File: config.mk
export PLATFORM = asap7
export DESIGN_NAME = uart_tx_sequencer
export DESIGN_NICKNAME = d
export VERILOG_FILES = /design/src/rtl/uart_pkg.sv /design/src/rtl/uart_tx_sequencer.sv
export SDC_FILE = /design/constraint.sdc
export NUM_CORES = 1
export LEC_CHECK = 0
export CORE_AREA = 0.5 0.5 7.5 7.7
export CORNER = BC
export DETAILED_ROUTE_END_ITERATION = 12
export DIE_AREA = 0 0 8 8.2
export DONT_BUFFER_PORTS = 1
export HOLD_SLACK_MARGIN = 12.0
export SLEW_MARGIN = 40
export SYNTH_ARGS = -nofsm -noshare
export SYNTH_HDL_FRONTEND = slang
export SYNTH_SLANG_ARGS = --single-unit
File: constraint.sdc
# times in ps, capacitances in fF
create_clock -name i_clk -period 450 [get_ports i_clk]
set_input_delay 45 -clock i_clk [delete_from_list [all_inputs] [get_ports i_clk]]
set_output_delay 45 -clock i_clk [all_outputs]
set_load 1 [all_outputs]
File: src/rtl/uart_pkg.sv
// Shared types and helpers for the UART transmit frame sequencer.
package uart_pkg;

   typedef enum logic [2:0] {
      IDLE,
      START,
      DATA,
      PARITY,
      STOP
   } tx_state_t;

   // Widest supported data word; narrower words are zero-extended,
   // which leaves the XOR reduction unchanged.
   localparam int MAX_DATA_W = 9;

   // Parity bit for a word: even parity when odd = 0, odd parity when odd = 1.
   function automatic logic calc_parity(input logic [MAX_DATA_W-1:0] data, input logic odd);
      return (^data) ^ odd;
   endfunction

endpackage

File: src/rtl/uart_tx_sequencer.sv
// UART transmit frame sequencer. Accepts a word over valid/ready, holds the
// baud generator's TX side in reset while idle so bit timing starts at the
// frame, then walks the line through start, data, optional parity and stop
// bits, advancing one bit per baud tick.
module uart_tx_sequencer
   import uart_pkg::*;
#(
   parameter int DATA_W     = 8,
   parameter int PARITY_EN  = 0,
   parameter int PARITY_ODD = 0,
   parameter int STOP_BITS  = 1
) (
   input  logic              i_clk,
   input  logic              reset,
   input  logic              i_b_tick,
   input  logic [DATA_W-1:0] i_data,
   input  logic              i_valid,
   output logic              o_ready,
   input  logic              i_abort,
   output logic              o_tx,
   output logic              o_tx_br_rst,
   output logic              o_busy,
   output logic              o_done
);

   localparam int BIT_CNT_W = $clog2(DATA_W + 1);

   tx_state_t            r_state;
   tx_state_t            w_nextState;
   logic [DATA_W-1:0]    r_shiftReg;
   logic [DATA_W-1:0]    w_nextShiftReg;
   logic [BIT_CNT_W-1:0] r_bitCnt;
   logic [BIT_CNT_W-1:0] w_nextBitCnt;
   logic                 r_stopCnt;
   logic                 w_nextStopCnt;
   logic                 r_parity;
   logic                 w_nextParity;
   logic                 r_tx;
   logic                 w_nextTx;
   logic                 r_done;
   logic                 w_nextDone;
   logic                 w_idle;
   logic                 w_handshake;

   assign w_idle      = (r_state == IDLE);
   assign w_handshake = i_valid & w_idle;

   assign o_ready     = w_idle;
   assign o_tx_br_rst = w_idle;
   assign o_busy      = ~w_idle;
   assign o_tx        = r_tx;
   assign o_done      = r_done;

   // State and datapath registers; reset drives the line high at once.
   always_ff @(posedge i_clk or posedge reset) begin
      if (reset) begin
         r_state    <= IDLE;
         r_shiftReg <= '0;
         r_bitCnt   <= '0;
         r_stopCnt  <= 1'b0;
         r_parity   <= 1'b0;
         r_tx       <= 1'b1;
         r_done     <= 1'b0;
      end else begin
         r_state    <= w_nextState;
         r_shiftReg <= w_nextShiftReg;
         r_bitCnt   <= w_nextBitCnt;
         r_stopCnt  <= w_nextStopCnt;
         r_parity   <= w_nextParity;
         r_tx       <= w_nextTx;
         r_done     <= w_nextDone;
      end
   end

   // Next-state and next line value; abort overrides any tick-driven advance.
   always_comb begin
      w_nextState    = r_state;
      w_nextShiftReg = r_shiftReg;
      w_nextBitCnt   = r_bitCnt;
      w_nextStopCnt  = r_stopCnt;
      w_nextParity   = r_parity;
      w_nextTx       = r_tx;
      w_nextDone     = 1'b0;

      case (r_state)
         IDLE: begin
            w_nextTx = 1'b1;
            if (w_handshake) begin
               w_nextShiftReg = i_data;
               w_nextParity   = calc_parity(MAX_DATA_W'(i_data), (PARITY_ODD != 0));
               w_nextState    = START;
               w_nextTx       = 1'b0;
            end
         end
         START: begin
            if (i_b_tick) begin
               w_nextState  = DATA;
               w_nextTx     = r_shiftReg[0];
               w_nextBitCnt = '0;
            end
         end
         DATA: begin
            if (i_b_tick) begin
               if (r_bitCnt == BIT_CNT_W'(DATA_W - 1)) begin
                  if (PARITY_EN != 0) begin
                     w_nextState = PARITY;
                     w_nextTx    = r_parity;
                  end else begin
                     w_nextState   = STOP;
                     w_nextTx      = 1'b1;
                     w_nextStopCnt = 1'b0;
                  end
               end else begin
                  w_nextShiftReg = {1'b0, r_shiftReg[DATA_W-1:1]};
                  w_nextTx       = r_shiftReg[1];
                  w_nextBitCnt   = r_bitCnt + BIT_CNT_W'(1);
               end
            end
         end
         PARITY: begin
            if (i_b_tick) begin
               w_nextState   = STOP;
               w_nextTx      = 1'b1;
               w_nextStopCnt = 1'b0;
            end
         end
         STOP: begin
            w_nextTx = 1'b1;
            if (i_b_tick) begin
               if (r_stopCnt == 1'(STOP_BITS - 1)) begin
                  w_nextState = IDLE;
                  w_nextDone  = 1'b1;
               end else begin
                  w_nextStopCnt = 1'b1;
               end
            end
         end
         default: begin
            w_nextState = IDLE;
            w_nextTx    = 1'b1;
         end
      endcase

      if (i_abort && !w_idle) begin
         w_nextState = IDLE;
         w_nextTx    = 1'b1;
         w_nextDone  = 1'b0;
      end
   end

endmodule

==> results of run 1 <==
## final cells by class
cell class	count	area, µm²
tap	52	1.52
inverter	18	0.802
multi-input combinational	62	7.03
sequential	17	6.44
timing repair buffer	2	0.146
clock buffer	4	0.292
fill	243	31.6
tie	17	0.744
## cells by family (layout without fill, tap and decap cells)
| group | count (synthesis) | in the layout | synth area share |
|---|---|---|---|
| flip-flops | 17 | 17 | 0.432 |
| buffers and inverters | 24 | 24 | 0.0938 |
| XOR/XNOR | 1 | 1 | 0.0108 |
| AO/OA/AOI/OAI | 35 | 35 | 0.284 |
| other | 1 | 17 | 0.00293 |
| AND/OR/NAND/NOR | 26 | 26 | 0.176 |
## state kept, by name, indices dropped and copies added, names as in the netlist
name / count
r_shiftReg: 8
r_bitCnt: 4
r_state: 3
o_done: 1
o_tx: 1
## layer usage
metal	track usage	vias to the layer above	wire (µm)
M6	0	0	0
M4	0.0136	7	16
M5	0.0172	0	6
M2	0.119	535	109
M3	0.104	42	126
M1	-	373	-
M7	0	-	0
## metrics by stage
stage                      util  std cells  instance area [µm²]  total power [mW]  hold WS, ps
after floorplan               -        120                 15.6             0.147         44.5
after global placement    0.341        166                 16.5             0.149         46.3
after detailed placement  0.341        166                 16.5             0.149         46.5
after CTS                 0.348        171                 16.9             0.179         12.1
after global routing      0.350        172                 17.0             0.185         12.4
final                     0.350        172                 17.0             0.178         12.9
## worst max-delay path, cell delays in order (launching register included)
cell and delay [ps]:
DFFASRHQNx1 68, AND2x2 31, NAND2x1 14, INVx1 14
## cells in the final DEF, fill, tap and decap left out, drive strengths merged
cell type	n
OA21	2
AOI21	3
NOR3	1
OAI21	1
NOR2	3
AOI22	2
OR3	2
AO21	8
XOR2	1
AO32	2
AND4	2
AOI211	3
OA211	1
TIEHI	17
NAND2	7
AND3	5
OR2	1
AND2	4
INV	18
DFFASRHQN	17
AO22	13
OR5	1
BUF	6
## power by group
part / switching (mW) / internal (mW)
logic: 0.0338 / 0.0300
registers: 0.0139 / 0.0705
clock network: 0.0183 / 0.0119
total: 0.0660 / 0.112
## final timing paths
path | end | slack (ps) | cells past startpoint
worst max register to register | r_bitCnt[0] | 265 | 4
min in group asynchronous | r_shiftReg[2] | 21 | 1
worst min register to register | r_shiftReg[7] | 47 | 2
max in group asynchronous | o_tx | 385 | 1
worst max-delay path | o_tx_br_rst | 244 | 3
worst min-delay path | o_done | 13 | 2
==> out/qor.csv, run 1 <==
stage;metric;value;unit
drt;Antenna Nets Post-Route;0;
power_and_ir_drop;Peak VDD IR;0.00132;V
worst_setup_path;Worst R2R Start;r_state[1];
drt;routed vias;957;
drt;Vias/cell;5.56;
timing;highest clock rate;4850;MHz
place;port buffer count;0;
logic_synthesis;area of the mapped netlist;14.9;µm²
drt;First DRT Iteration DRCs;14;
floorplan;Die Y;8.20;µm
cells_and_area;ratio of cells with drive above 1 in the final layout;0.158;
worst_setup_path;CP max FO;9;
place;dpl ws;270;ps
power_and_ir_drop;static leakage;6.30;nW
logic_synthesis;top cell type's share of synthesized area;0.432;
logic_synthesis;top cell types by occurrence after synthesis;17 x DFFASRHQNx1, 17 x INVx1, 13 x AO22x1;
logic_synthesis;Synth area leader;DFFASRHQNx1;
floorplan;die width;8;µm
cts;Clk Latency, worst-skew pair;33;ps
cells_and_area;diode count;0;
timing;Setup violations, final;0;
cts;Post-CTS Setup Inserts;0;
cts;CTS Buf Count;3;
timing;Hold Fails Final Rpt;0;
logic_synthesis;ys async rst share;1.00;
cells_and_area;nets;134;
logic_synthesis;sequential area share after synthesis;0.432;
logic_synthesis;Yosys warnings;1;
cts;CTS tree;built;
logic_synthesis;synthesized area per cell;0.143;µm²
worst_setup_path;Crit Path Class;register to output port;
cells_and_area;Layout area overhead;13.8;%
global_route;gr ovfl total;0;
drt;DR pass1 iterations;2;
floorplan;row cnt;26;
logic_synthesis;ranking of synthesized cells by area;DFFASRHQNx1 43%, AO22x1 11%, INVx1 5.0%;
global_route;total track usage;0.0522;
floorplan;Starting Density;0.307;
cts;Sink Count;17;
timing;Final Cycle Share;0.459;
job;number of max-cap violations;0;
timing;Layout Skew;2.95;ps
worst_hold_path;Worst Hold Class;input port to register;
timing;max_slew headroom;0.663;
cts;CTS resizes;0;
cts;Clock Tree Buf Depth;2;
cts;clock-pin slew on the worst setup and hold paths;23;ps
worst_hold_path;min-delay src;i_abort;
cts;H-tree depth;1;
global_route;first-pass GRT wire length;433;µm
timing;Worst-Margin Slew;108;ps
timing;Tmin final;206;ps
cts;Root Buffer;BUFx2;
timing;RSZ-0062 raised after global routing;no;
worst_setup_path;Critical Path End Type;output port;
timing;final setup TNS;0;ps
drt;wire length per cell;1.50;µm
global_route;vias in the first global route;950;
place;hpwl dp;192;µm
drt;total wire length;258;µm
worst_setup_path;CP Launch Point;r_state[1];
logic_synthesis;Syn Inst Count;104;
logic_synthesis;Yosys reg bits;17;
worst_setup_path;CP required;405;ps
timing;Max Slew Vio Count;0;
worst_setup_path;nature of the critical path startpoint;register;
floorplan;DIE AREA;65.6;µm²
global_route;pin count of the biggest net entering global routing;18;
timing;setup ws final;244;ps
worst_setup_path;Worst Path Arrival;161;ps
logic_synthesis;Netlist cell types;29;
place;placer congestion estimate;0.485;
floorplan;total core area;48.5;µm²
floorplan;io pins;18;
logic_synthesis;Primary FF master, synth;DFFASRHQNx1;
cts;hold buffer count at cts;1;
status;status;complete, no violations;
drt;DRC;0;
power_and_ir_drop;power per cell area;10500;mW/mm²
No activity file was read; power rests on OpenSTA's default activity.
==> run 2: changes to the inputs <==
==> constraint.sdc (replaced) <==
# times in ps, capacitances in fF
create_clock -name i_clk -period 200 [get_ports i_clk]
set_input_delay 20 -clock i_clk [delete_from_list [all_inputs] [get_ports i_clk]]
set_output_delay 20 -clock i_clk [all_outputs]
set_load 1 [all_outputs]
==> run 2 against run 1 <==
  * Combinational power increased to 2.6 times the previous value
  * Critical path depth increased by 2
  * Highest routed layer unchanged
  * Largest cell class unchanged
  * Critical endpoint is now r_state[2]
  * Via count increased by 16%
==> out/qor.csv, run 2 (synthesis results as in run 1) <==
stage;metric;value;unit;change
drt;total wire length;274;µm;was 258 µm
cells_and_area;Biggest register;r_shiftReg;;unchanged
global_route;GR M2 Demand/Resource;0.116;;was 0.119
worst_setup_path;Worst R2R Start;r_bitCnt[1];;was r_state[1]
global_route;GRT Max-Usage Layer;M3;;was M2
global_route;first-pass GRT wire length;467;µm;was 433 µm
cts;CTS Buf Count;3;;unchanged
worst_hold_path;Worst Hold Class;input port to register;;unchanged
global_route;pin count of the biggest net entering global routing;17;;was 18
power_and_ir_drop;register share of total power;0.449;;was 0.473
job;number of max-cap violations;0;;unchanged
global_route;GR Util M3;0.125;;was 0.104
place;dpl ws;18.9;ps;was 270 ps
cells_and_area;Top Registers;r_shiftReg x8, r_bitCnt x4, r_state x3;;unchanged
place;port buffer count;0;;unchanged
cts;Root Buffer;BUFx2;;unchanged
cells_and_area;non-filler cells, final;198;;was 172
timing;Setup violations, final;0;;unchanged
floorplan;row cnt;26;;unchanged
worst_setup_path;reg2reg setup slack;9;ps;was 265 ps
place;hpwl dp;190;µm;was 192 µm
timing;highest clock rate;5220;MHz;
floorplan;Die Y;8.20;µm;unchanged
cts;Post-CTS Setup Inserts;0;;unchanged
timing;Layout Skew;2.10;ps;was 2.95 ps
cts;clock-pin slew on the worst setup and hold paths;22;ps;was 23 ps
drt;DRC;0;;unchanged
cts;CTS resizes;0;;unchanged
cells_and_area;final core utilization;0.389;;was 0.350
worst_setup_path;Crit Path Class;register to register;;was register to output port
worst_hold_path;min-delay src;i_abort;;unchanged
place;placer congestion estimate;0.484;;was 0.485
cells_and_area;ratio of cells with drive above 1 in the final layout;0.308;;was 0.158
floorplan;die width;8;µm;unchanged
drt;First DRT Iteration DRCs;41;;was 14
status;status;complete, no violations;;unchanged
cts;hold buffer count at cts;27;;was 1
power_and_ir_drop;total power;0.421;mW;was 0.178 mW
cts;CTS tree;built;;unchanged
drt;Antenna Nets Post-Route;0;;unchanged
worst_setup_path;nature of the critical path startpoint;register;;unchanged
worst_setup_path;CP required;220;ps;was 405 ps
timing;Max Slew Vio Count;0;;unchanged
cells_and_area;Layout area overhead;26.6;%;was 13.8%
timing;Final Cycle Share;0.957;;
floorplan;DIE AREA;65.6;µm²;unchanged
cts;Clk Latency, worst-skew pair;33;ps;about the same
worst_setup_path;Critical Path End Type;register;;was output port
floorplan;io pins;18;;unchanged
global_route;gr ovfl total;0;;unchanged
worst_setup_path;CP Launch Point;r_bitCnt[1];;was r_state[1]
global_route;vias in the first global route;1085;;was 950
timing;RSZ-0062 raised after global routing;no;;unchanged
cells_and_area;diode count;0;;unchanged
timing;final setup TNS;0;ps;unchanged
worst_setup_path;Worst Path Arrival;211;ps;was 161 ps
cts;Sink Count;17;;unchanged
timing;Worst-Margin Slew;65.0;ps;was 108 ps
power_and_ir_drop;Int Pwr;0.267;mW;was 0.112 mW
timing;Tmin final;191;ps;
floorplan;total core area;48.5;µm²;unchanged
worst_setup_path;CP max FO;9;;unchanged
cts;H-tree depth;1;;unchanged
timing;setup ws final;8.58;ps;was 244 ps
timing;Hold Fails Final Rpt;0;;unchanged
cts;Clock Tree Buf Depth;2;;unchanged
cells_and_area;commonest non-fill, non-tap cell in the layout;BUFx2;;
place;dpl cells;167;;was 166
floorplan;Starting Density;0.307;;unchanged
drt;routed vias;1113;;was 957
drt;Vias/cell;5.62;;was 5.56
power_and_ir_drop;static leakage;7.61;nW;was 6.30 nW
power_and_ir_drop;Logic pwr share;0.392;;was 0.357
drt;wire length per cell;1.38;µm;was 1.50 µm
power_and_ir_drop;Peak VDD IR;0.00331;V;was 0.00132 V
power_and_ir_drop;clock power share;0.159;;was 0.169
power_and_ir_drop;power per cell area;22300;mW/mm²;was 10500 mW/mm²
cells_and_area;max reg flops;8;;unchanged
timing;max_slew headroom;0.797;;was 0.663
power_and_ir_drop;P_sw;0.154;mW;was 0.0660 mW
global_route;total track usage;0.0569;;was 0.0522
cells_and_area;most frequent cells in the layout;31 x BUFx2, 17 x INVx1, 17 x DFFASRHQNx1, 17 x TIEHIx1, 13 x AO22x1;;was 17 x INVx1, 17 x DFFASRHQNx1, 17 x TIEHIx1
power_and_ir_drop;Switching Share;0.365;;was 0.370
cells_and_area;nets;160;;was 134
global_route;M4 usage;0.0148;;was 0.0136
drt;DR pass1 iterations;2;;unchanged
==> run 2: cell count changes in the layout (fill, tap and decap cells not counted), sizes merged <==
cell	previous run	this run
BUF	6	32
==> run 2: routing by layer <==
layer / up-vias / wire length [µm]
M1: 425 / -
M2: 633 / 108
M3: 48 / 143
M4: 7 / 16
M5: 0 / 5
M6: 0 / 0
M7: - / 0
==> run 2: worst paths after layout <==
kind,cells after the start,end
worst max register to register,5,r_state[2]
max in group asynchronous,5,r_state[2]
worst min register to register,2,r_shiftReg[2]
min in group asynchronous,5,o_tx
worst min-delay path,4,r_state[2]
worst max-delay path,5,r_state[2]
==> run 2: critical path, cell delays in order (launching register included) <==
cell and delay (ps):
DFFASRHQNx1 59, NOR3x2 20, AOI211x1 39, OR5x1 39
BUFx2 16, OAI21x1 5
==> run 2: through the flow <==
stage / hold slack (ps) / cell area [µm²]
after CTS: 14.2 / 18.9
after floorplan: 24.6 / 15.6
after global routing: 15.0 / 18.9
final: 16.3 / 18.9
after global placement: 22.0 / 16.6
after detailed placement: 21.9 / 16.6
==> run 2: layout make-up <==
cell class	instances	area (µm²)
Clock buffer	4	0.292
Fill cell	246	29.6
Inverter	18	0.802
Multi-Input combinational cell	62	7.03
Sequential cell	17	6.44
Tap cell	52	1.52
Tie cell	17	0.744
Timing Repair Buffer	28	2.06
==> run 2: power by group through the flow <==
stage,Sequential [mW],Clock (mW),Combinational (mW)
CTS,0.189,0.0686,0.165
floorplan,0.186,0,0.145
global placement,0.192,0,0.143
detailed placement,0.192,0,0.144
global route,0.191,0.0723,0.174
finish,0.189,0.0670,0.165
==> run 3: changes to the inputs <==
--- a/config.mk
+++ b/config.mk
@@ -5,10 +5,10 @@
 export SDC_FILE = /design/constraint.sdc
 export NUM_CORES = 1
 export LEC_CHECK = 0
-export CORE_AREA = 0.5 0.5 7.5 7.7
+export CORE_AREA = 1 1 8 8.2
 export CORNER = BC
 export DETAILED_ROUTE_END_ITERATION = 12
-export DIE_AREA = 0 0 8 8.2
+export DIE_AREA = 0 0 9 9.2
 export DONT_BUFFER_PORTS = 1
 export HOLD_SLACK_MARGIN = 12.0
 export SLEW_MARGIN = 40
==> run 3 against run 2 <==
  * Clock skew is 0.059 ps higher
  * First-iteration DRC count is 15% lower
  * Non-clock buffer count is 1 higher
  * Combinational power is 3% higher
  * Total power is 0.87% higher
  * Utilization is 0.12 points lower
  * Fmax is 0.63% higher
  * Register-to-register slack hardly changed
  * Largest cell class unchanged
  * Highest routed layer unchanged
==> out/qor.csv, run 3 (synthesis results as in run 1) <==
stage;metric;value;unit;change
status;status;complete, no violations;;unchanged
worst_setup_path;Critical Path End;r_state[2];;unchanged
drt;wire length per cell;1.47;µm;was 1.38 µm
drt;M2 Wirelength;100;µm;was 108 µm
place;port buffer count;0;;unchanged
timing;Layout Skew;2.15;ps;was 2.10 ps
cts;clock-pin slew on the worst setup and hold paths;22;ps;about the same
cells_and_area;design area;19.0;µm²;was 18.9 µm²
timing;Final Cycle Share;0.951;;was 0.957
floorplan;io pins;18;;unchanged
place;dpl cell area;16.7;µm²;was 16.6 µm²
cells_and_area;nets;161;;was 160
place;hpwl dp;206;µm;was 190 µm
timing;RSZ-0062 raised after global routing;no;;unchanged
timing;Tmin final;190;ps;was 191 ps
cells_and_area;max reg flops;8;;unchanged
cts;Sink Count;17;;unchanged
timing;Max Slew Vio Count;0;;unchanged
drt;routed vias;1124;;was 1113
timing;max_slew headroom;0.803;;was 0.797
cts;Root Buffer;BUFx2;;unchanged
cts;CTS resizes;0;;unchanged
global_route;vias in the first global route;1146;;was 1085
cells_and_area;Fillers;250;;was 246
cells_and_area;diode count;0;;unchanged
worst_setup_path;Critical Path End Type;register;;unchanged
worst_setup_path;CP max FO;9;;unchanged
global_route;pin count of the biggest net entering global routing;17;;unchanged
place;placer congestion estimate;0.498;;was 0.484
worst_setup_path;Register-to-Register Path Depth;5;;unchanged
drt;M3 Wirelength;154;µm;was 143 µm
cts;Clock Tree Buf Depth;2;;unchanged
worst_setup_path;nature of the critical path startpoint;register;;unchanged
drt;DR pass1 iterations;2;;unchanged
cts;CTS Buf Count;3;;unchanged
cts;H-tree depth;1;;unchanged
power_and_ir_drop;static leakage;7.74;nW;was 7.61 nW
timing;Hold Fails Final Rpt;0;;unchanged
global_route;total track usage;0.0463;;was 0.0569
floorplan;die width;9;µm;was 8 µm
cells_and_area;commonest non-fill, non-tap cell in the layout;BUFx2;;unchanged
cells_and_area;ratio of cells with drive above 1 in the final layout;0.313;;was 0.308
drt;Max Used Layer;M5;;unchanged
cells_and_area;Layout area overhead;27.2;%;was 26.6%
worst_setup_path;Worst R2R Start;r_bitCnt[1];;unchanged
drt;total wire length;292;µm;was 274 µm
job;number of max-cap violations;0;;unchanged
worst_hold_path;Worst Hold Class;input port to register;;unchanged
place;dpl cells;168;;was 167
worst_setup_path;Worst Path Arrival;210;ps;was 211 ps
timing;final setup TNS;0;ps;unchanged
floorplan;Starting Density;0.305;;was 0.307
power_and_ir_drop;Peak VDD IR;0.00304;V;was 0.00331 V
floorplan;DIE AREA;82.8;µm²;was 65.6 µm²
drt;Vias/cell;5.65;;was 5.62
worst_setup_path;CP required;220;ps;about the same
cts;CTS tree;built;;unchanged
drt;WL M4;29;µm;was 16 µm
cts;Clk Latency, worst-skew pair;33;ps;about the same
floorplan;Die Y;9.20;µm;was 8.20 µm
timing;Setup violations, final;0;;unchanged
timing;highest clock rate;5260;MHz;was 5220 MHz
cells_and_area;most frequent cells in the layout;31 x BUFx2, 17 x INVx1, 17 x DFFASRHQNx1, 17 x TIEHIx1, 13 x AO22x1;;unchanged
floorplan;row cnt;26;;unchanged
cells_and_area;Top Registers;r_shiftReg x8, r_bitCnt x4, r_state x3;;unchanged
timing;Worst-Margin Slew;62.9;ps;was 65.0 ps
drt;Antenna Nets Post-Route;0;;unchanged
cells_and_area;non-filler cells, final;199;;was 198
global_route;gr ovfl total;0;;unchanged
global_route;first-pass GRT wire length;482;µm;was 467 µm
floorplan;total core area;48.9;µm²;was 48.5 µm²
cells_and_area;Biggest register;r_shiftReg;;unchanged
worst_setup_path;reg2reg setup slack;10;ps;was 9 ps
drt;First DRT Iteration DRCs;35;;was 41
worst_setup_path;Critical R2R Capture;r_state[2];;unchanged
power_and_ir_drop;power per cell area;22400;mW/mm²;was 22300 mW/mm²
drt;DRC;0;;unchanged
worst_setup_path;Crit Path Class;register to register;;unchanged
worst_setup_path;CP Launch Point;r_bitCnt[1];;unchanged
-- run 3: cell type report --
class                           instances  area [µm²]  area share
Clock buffer                            4       0.292      0.0154
Multi-Input combinational cell         62        7.03       0.370
Timing Repair Buffer                   29        2.14       0.113
Sequential cell                        17        6.44       0.340
Tap cell                               52        1.52      0.0799
Tie cell                               17       0.744      0.0392
Inverter                               18       0.802      0.0423
-- run 3: what timing repair did --
item / CTS / global route
setup buffers: 0 / 0
hold buffers: 27 / 0
endpoints found under the hold margin: 30 / 0
-- run 3: how the worst min path moves through the flow --
stage	from	endpoint	slack, ps	cells past startpoint
6_report	i_data[2]	r_shiftReg[2]	16	3
4_1_cts	i_data[2]	r_shiftReg[2]	15	3
3_5_place_dp	i_b_tick	o_done	22	1
5_1_grt	i_data[2]	r_shiftReg[2]	15	3
3_3_place_gp	i_b_tick	o_done	22	1
2_1_floorplan	i_data[7]	r_shiftReg[7]	25	1
-- run 3: worst max-delay path, stage by stage, from the launching register on --
cell         delay, ps
DFFASRHQNx1         60
NOR3x2              20
AOI211x1            38
OR5x1               38
BUFx2               16
OAI21x1              5
-- run 3: where the power goes --
| part | leakage [nW] | internal, mW | total (mW) | switching [mW] |
|---|---|---|---|---|
| registers | 1.87 | 0.158 | 0.186 | 0.0277 |
| logic | 5.69 | 0.0829 | 0.170 | 0.0874 |
| clock network | 0.174 | 0.0268 | 0.0678 | 0.0410 |
-- run 3: metal layers --
layer,GRT usage,vias up
M5,0.0163,0
M3,0.0988,65
M4,0.0189,8
M1,-,427
M2,0.0903,624
M6,0,0
M7,0,-
-- run 3: through the flow --
step / hold slack [ps] / util / power [mW] / setup slack (ps)
finish: 16.0 / 0.388 / 0.424 / 9.78
global route: 14.7 / 0.388 / 0.440 / 3.87
CTS: 14.7 / 0.388 / 0.425 / 11.3
detailed placement: 21.8 / 0.342 / 0.338 / 23.9
global placement: 21.8 / 0.342 / 0.337 / 26.5
floorplan: 24.6 / - / 0.331 / 34.7
